File: src/rtl/pin_drive_sched.sv
// pin_drive_sched: round-robin owner of a shared pin vector; the granted requester
// drives its masked bits with output-enable for its hold time, then releases them.
`ifndef PIN_MAX
`define PIN_MAX 32
`endif
module pin_drive_sched #(
    parameter int NUM_REQ = 4,
    parameter int PIN_W   = `PIN_MAX,
    parameter int HOLD_W  = 8
) (
    input  logic                         clk,
    input  logic                         rst,
    input  logic [NUM_REQ-1:0]           req_valid,
    output logic [NUM_REQ-1:0]           req_ready,
    input  logic [NUM_REQ*PIN_W-1:0]     req_mask,
    input  logic [NUM_REQ*PIN_W-1:0]     req_value,
    input  logic [NUM_REQ*HOLD_W-1:0]    req_hold,
    output logic [PIN_W-1:0]             pins_out,
    output logic [PIN_W-1:0]             pins_oe,
    output logic                         busy,
    output logic [$clog2(NUM_REQ)-1:0]   gnt_id,
    output logic                         done
);
    localparam int IW = $clog2(NUM_REQ);
    typedef enum logic [1:0] {IDLE, DRIVE, GAP} state_t;
    state_t             state_q;
    logic [PIN_W-1:0]   pins_out_q, pins_oe_q, mask_q, mask_d, value_d;
    logic [HOLD_W-1:0]  cnt_q, cnt_d, hold_d;
    logic [IW-1:0]      rr_q, gnt_q, win_d;
    logic               done_q, any_d;
    function automatic logic [IW-1:0] wrap(input int v);
        return IW'(v % NUM_REQ);
    endfunction
    // Scan downward so the candidate closest to rr_q is the last (winning) assignment.
    always_comb begin
        win_d = '0;
        any_d = 1'b0;
        for (int k = NUM_REQ - 1; k >= 0; k--) begin
            if (req_valid[wrap(int'(rr_q) + k)]) begin
                win_d = wrap(int'(rr_q) + k);
                any_d = 1'b1;
            end
        end
    end
    assign mask_d    = req_mask[win_d*PIN_W +: PIN_W];
    assign value_d   = req_value[win_d*PIN_W +: PIN_W];
    assign hold_d    = req_hold[win_d*HOLD_W +: HOLD_W];
    assign cnt_d     = (hold_d == '0) ? '0 : hold_d - 1'b1;
    assign req_ready = (state_q == IDLE && !rst && any_d) ? NUM_REQ'(1) << win_d : '0;
    always_ff @(posedge clk) begin
        if (rst) begin
            state_q    <= IDLE;
            pins_out_q <= '0;
            pins_oe_q  <= '0;
            mask_q     <= '0;
            cnt_q      <= '0;
            rr_q       <= '0;
            gnt_q      <= '0;
            done_q     <= 1'b0;
        end else begin
            done_q <= 1'b0;
            case (state_q)
                IDLE: if (any_d) begin
                    mask_q     <= mask_d;
                    gnt_q      <= win_d;
                    pins_out_q <= (pins_out_q & ~mask_d) | (value_d & mask_d);
                    pins_oe_q  <= pins_oe_q | mask_d;
                    cnt_q      <= cnt_d;
                    rr_q       <= (win_d == IW'(NUM_REQ - 1)) ? '0 : win_d + 1'b1;
                    state_q    <= DRIVE;
                end
                DRIVE: if (cnt_q != '0) begin
                    cnt_q <= cnt_q - 1'b1;
                end else begin
                    pins_oe_q <= pins_oe_q & ~mask_q;
                    done_q    <= 1'b1;
                    state_q   <= GAP;
                end
                GAP:     state_q <= IDLE;
                default: state_q <= IDLE;
            endcase
        end
    end
    assign pins_out = pins_out_q;
    assign pins_oe  = pins_oe_q;
    assign busy     = state_q != IDLE;
    assign gnt_id   = gnt_q;
    assign done     = done_q;
endmodule
File: config.mk
export PLATFORM = ihp-sg13g2
export DESIGN_NAME = pin_drive_sched
export DESIGN_NICKNAME = d
export VERILOG_FILES = /design/src/rtl/pin_drive_sched.sv
export SDC_FILE = /design/constraint.sdc
export NUM_CORES = 1
export LEC_CHECK = 0
export BUFFER_PORTS_ARGS = -buffer_cell sg13g2_buf_2
export CAP_MARGIN = 0
export CORE_UTILIZATION = 40
export CTS_CLUSTER_DIAMETER = 80
export DETAILED_ROUTE_END_ITERATION = 6
export PLACE_DENSITY = 0.75
export SYNTH_ARGS = -nofsm -noshare
export SYNTH_HDL_FRONTEND = slang
export SYNTH_SLANG_ARGS = --single-unit
File: constraint.sdc
create_clock -name clk -period 1.6 [get_ports clk]
set_input_delay 0.08 -clock clk [delete_from_list [all_inputs] [get_ports clk]]
set_output_delay 0.08 -clock clk [all_outputs]
set_load 0.005 [all_outputs]
### Yosys cells after proc, flatten, opt, wreduce, memory -nomap -nowiden

Index checks and enable logic that the tools add are counted.

* add/sub/neg operators: 6
* order comparisons: 4
* equal/unequal tests: 5
* shifts and indexed selects: 4
* muxes and demuxes: 29
* bitwise gates (word level): 8
* reduce and logical (&&, ||, !) cells: 13

Operator list (number)
* variable part select 128 x 8 -> 32 bit: 2
* AND 32 bit: 3
* two-way mux 32 bit: 2
* NOT 32 bit: 2
* bitwise OR 32 bit: 2
* case mux 32 bit (2 select lines): 1
* variable part select 32 x 6 -> 8 bit: 1
* two-way mux 8 bit: 3
* case mux 8 bit (2 select lines): 1
* subtractor 8 x 1 -> 8 bit, second input constant: 2
* two-way mux 2 bit: 7
* less-than comparator 2 x 3 -> 1 bit, second input constant: 4
* two-way mux 1 bit: 9
* binary-select mux 1 bit (select 2 bit): 4
* zero test 8 bit: 1
* nonzero test 8 bit: 1
* inequality test 2 bit, second input constant: 3
* AND reduction 3 bit: 2
* adder 2 x 1 -> 2 bit, second input constant: 2
* adder 2 bit, second input constant: 2
* two-way mux 4 bit: 1
* case mux 2 bit (2 select lines): 1
* AND reduction 2 bit: 2
* nonzero test 2 bit: 2
* other kinds (8): 9

* register bits: 111
* input port bits: 294
* output and inout bits: 72
* logic and storage cells: 77

### Depth between registers and ports, before layout

* depth after elaboration: 12
* gate-level depth with buffers: 11
* mapped depth without buffers: 8

### Worst setup path before layout

No wires, ideal clock.

* kind: register to register
* from: register rr_q[1]
* to: register cnt_q[4]
* setup time: 0.138 ns
* arrival time: 1.397 ns
* required time: 1.462 ns
* slack: 0.065 ns
* cell stages (with the launch flop): 11
* path buffers: 2
* clock period less this slack: 1.535 ns
* path through: dfrbpq_1 > a21oi_1 > o21ai_1 > a22oi_1 > buf_4 > buf_16 > mux4_1 > nor4_2 > nand2b_1 > mux2_1 > a221oi_1

* longest elaborated chain between the ends: 12
* elaborated cells on any way between the ends: 27
* classes of those cells: 4 x add/sub; 1 x eq/ne; 1 x shift; 19 x mux; 2 x reduce/logical

Ends and longest elaborated chain
* from (decl): RTL line 29 `logic [IW-1:0] rr_q, gnt_q, win_d;`
* from (signal assigned): RTL line 69 `rr_q <= (win_d == IW'(NUM_REQ - 1)) ? '0 : win_d + 1'b1;`
* adder 2 bit: RTL line 39, 40
* binary-select mux 1 bit (select 2 bit): RTL line 39 `if (req_valid[wrap(int'(rr_q) + k)]) begin`
* two-way mux 1 bit (not written as such): RTL line 39
* two-way mux 2 bit (4 in a row): RTL line 39
* variable part select 32 x 6 -> 8 bit: RTL line 47 `assign hold_d = req_hold[win_d*HOLD_W +: HOLD_W];`
* subtractor 8 x 1 -> 8 bit or zero test 8 bit (tied branches): RTL line 48 `assign cnt_d = (hold_d == '0) ? '0 : hold_d - 1'b1;`
* two-way mux 8 bit: RTL line 48
* two-way mux 8 bit: RTL line 63 `IDLE: if (any_d) begin`
* case mux 8 bit (2 select lines): RTL line 62 `case (state_q)`
* to (signal assigned): RTL line 68 `cnt_q <= cnt_d;`
* to (signal assigned): RTL line 73 `cnt_q <= cnt_q - 1'b1;`
* to (decl): RTL line 28 `logic [HOLD_W-1:0] cnt_q, cnt_d, hold_d;`

Several ways; a longest one is shown, not always the timed one. The select of a mux whose other input is x is not followed.
A chain may end at the register's enable or synchronous reset.

### Worst setup path after layout

Same ends and word-level chain as after synthesis.

==> flow_summary.toml <==
[run_status]
status = "complete, but fails checks"
violations = "max-fanout violations"

[worst_setup_path]
critical_path_class = "reg -> reg"
cp_max_fo = 8
cp.arrival_ns = 1.76
required_ns = 1.77
crit_path_end_kind = "register"
start_kind = "register"

[synth]
syn_area_um2 = 12700
ys.flop_type = "dfrbpq_1"
ys_seq_area_frac = 0.428
yosysWarnings = 1
synth_top_area_frac = 0.428
synth_seq_cells = 111
synth_cell_type_count = 33
postSynthCellCount = 641
synthTopCellsByArea = "dfrbpq_1 43%, mux4_1 22%, nand2_1 6.1%, mux2_1 4.9%, a21oi_1 3.4%"
synth_top_cell_by_area = "dfrbpq_1"
avgSynthCellArea_um2 = 19.8

[grt]
grt_pass1_wl_um = 52400
antenna_found_initial = 0
grt_pass1_vias = 7056
overflow = 0
grt_usage = 0.102
grt_max_degree = 17

[timing]
fmax_ghz = 0.626
setup_slack_ns = 0.00276
setup_tns_ns = 0
finClkSkew_ns = 0.00944
tightest_slew_ns = 0.339
slew_headroom = 0.865
final.min_clock_period_ns = 1.60
finalCritPeriodShare = 0.998
finalMaxSlewViolations = 0
rsz0062_at_grt = "true"
finalHoldViolCount = 0
setup-violations-final = 0
drv_fanout = 1

[die]
ios = 366
die_w_um = 213
placementRows = 46
die_h_um = 213
nWellTaps = 0
floorplan.initialDensity = 0.412
dieArea_um2 = 45500
core_um2 = 30900

[clock_tree]
cts_root_buf = "buf_8"
clk_pin_slew_ns = 0.03
cts-htree-levels = 4
clk_path_buf_depth = 2
cts_tree = "built"
cts_sinks = 111
cts_buffers = 17
clock_latency_ns = 0.30

[cells_and_area]
area_delta_synth_final_pct = 45.5
fin_nets = 1484
final_common_cell = "buf_2"
layout-drive-gt1-share = 0.389
layout_common_cells = "386 x buf_2, 111 x tiehi, 109 x dfrbpq_1, 89 x nand2_1, 72 x mux4_1"
fin_area_um2 = 18500
fin_util = 0.599
antenna_cells = 0

[placed_design]
gp_congestion = 0.620
dpl_cell_area_um2 = 17200
portBuffers = 365
hpwl_um = 30500
place_ws_ns = -0.0641

[power]
powerDensity_nw_per_um2 = 642
finalPower_mw = 11.9
vdd_drop_max_uv = 14300
leakage_nw = 921

[drt]
wl_metal2_um = 19200
wl_per_cell_um = 30.5
drt_iter0_markers = 351
routed-wl-metal3_um = 16200
via_count = 6649
wl_metal4_um = 980
via_per_inst = 5.59
drtAntennaViolNets = 0
drc = 0
routed_wl_um = 36300
drt-pass1-iter-count = 4

[run]
maxCapViolations = 0

[hold_path]
min_path_type = "in -> reg"
==> sequential cells by signal (all words and copies together), names as in the netlist <==
register / count
gnt_id: 2
state_q: 2
pins_oe: 32
done: 1
cnt_q: 8
mask_q: 32
rr_q: 2
pins_out: 32
==> worst paths after layout <==
check,startpoint,end,slack [ns],depth (start not counted)
max,rr_q[1],cnt_q[4],0.003,11
min,req_value[62],pins_out[30],0.18,4
min reg2reg,gnt_id[1],gnt_id[1],0.30,2
max reg2reg,rr_q[1],cnt_q[4],0.003,11
==> power breakdown <==
group	internal [mW]	switching [mW]
sequential	4.73	0.290
clock	1.50	0.786
combinational	2.60	1.97
total	8.83	3.05
==> worst max-delay path, cell delays in order, from the launching register on <==
cell and delay (ns):
dfrbpq_2 0.19, a21oi_2 0.07, o21ai_1 0.08, a22oi_1 0.16
buf_8 0.14, buf_1 0.08, mux4_1 0.17, nor4_2 0.15
buf_2 0.13, nand2b_1 0.06, mux2_1 0.12, a221oi_1 0.11
==> what timing repair did <==
item	CTS	global route
setup endpoints to repair	35	63
gates resized for setup	15	48
pin swaps	4	14
hold endpoints to repair	3	0
hold buffers	1	0
setup buffers	5	9
==> area by class of cell <==
| type | instances | area, µm² |
|---|---|---|
| multi-input cells | 466 | 6760 |
| flip-flops and latches | 111 | 5440 |
| tie cells | 111 | 806 |
| clock inverters | 1 | 5.44 |
| inverters | 7 | 41.7 |
| fillers | 1575 | 12400 |
| clock buffers | 17 | 749 |
| repair buffers | 476 | 4690 |
==> cell usage after synthesis, drive strengths merged, types with 2 or more instances <==
master and instances:
or2 4, a21oi 48, and4 2, a21o 33, buf 56, nor2b 4, mux4 72, nand3b 3
nand2 107, a22oi 36, dfrbpq 111, and2 32, nor4 6, a221oi 3, nor3 5, mux2 34
nor2 44, xnor2 3, nand2b 9, or4 2, o21ai 17, inv 7
==> cell families (layout without fill, tap and decap cells) <==
group / count (synthesis) / count (layout) / synth area share
simple gates: 219 / 219 / 0.140
compound gates: 137 / 137 / 0.114
flops: 111 / 111 / 0.428
mux: 106 / 106 / 0.264
buf+inv: 63 / 501 / 0.0481
xor+xnor: 4 / 4 / 0.00457
other cells: 1 / 111 / 0.000571
==> per-stage QoR <==
stage               std cells  hold slack (ns)
CTS                      1180            0.159
global route             1189            0.177
finish                   1189            0.185
global placement         1156            0.269
floorplan                 751            0.235
detailed placement       1156            0.271
==> routing by layer <==
metal	up-vias	global-route usage	share of wire
Metal5	-	0	0
Metal4	0	0.00214	0.027
Metal3	142	0.164	0.44
Metal2	3009	0.252	0.53
Metal1	3498	-	-
(Power assumes the default switching activity.)
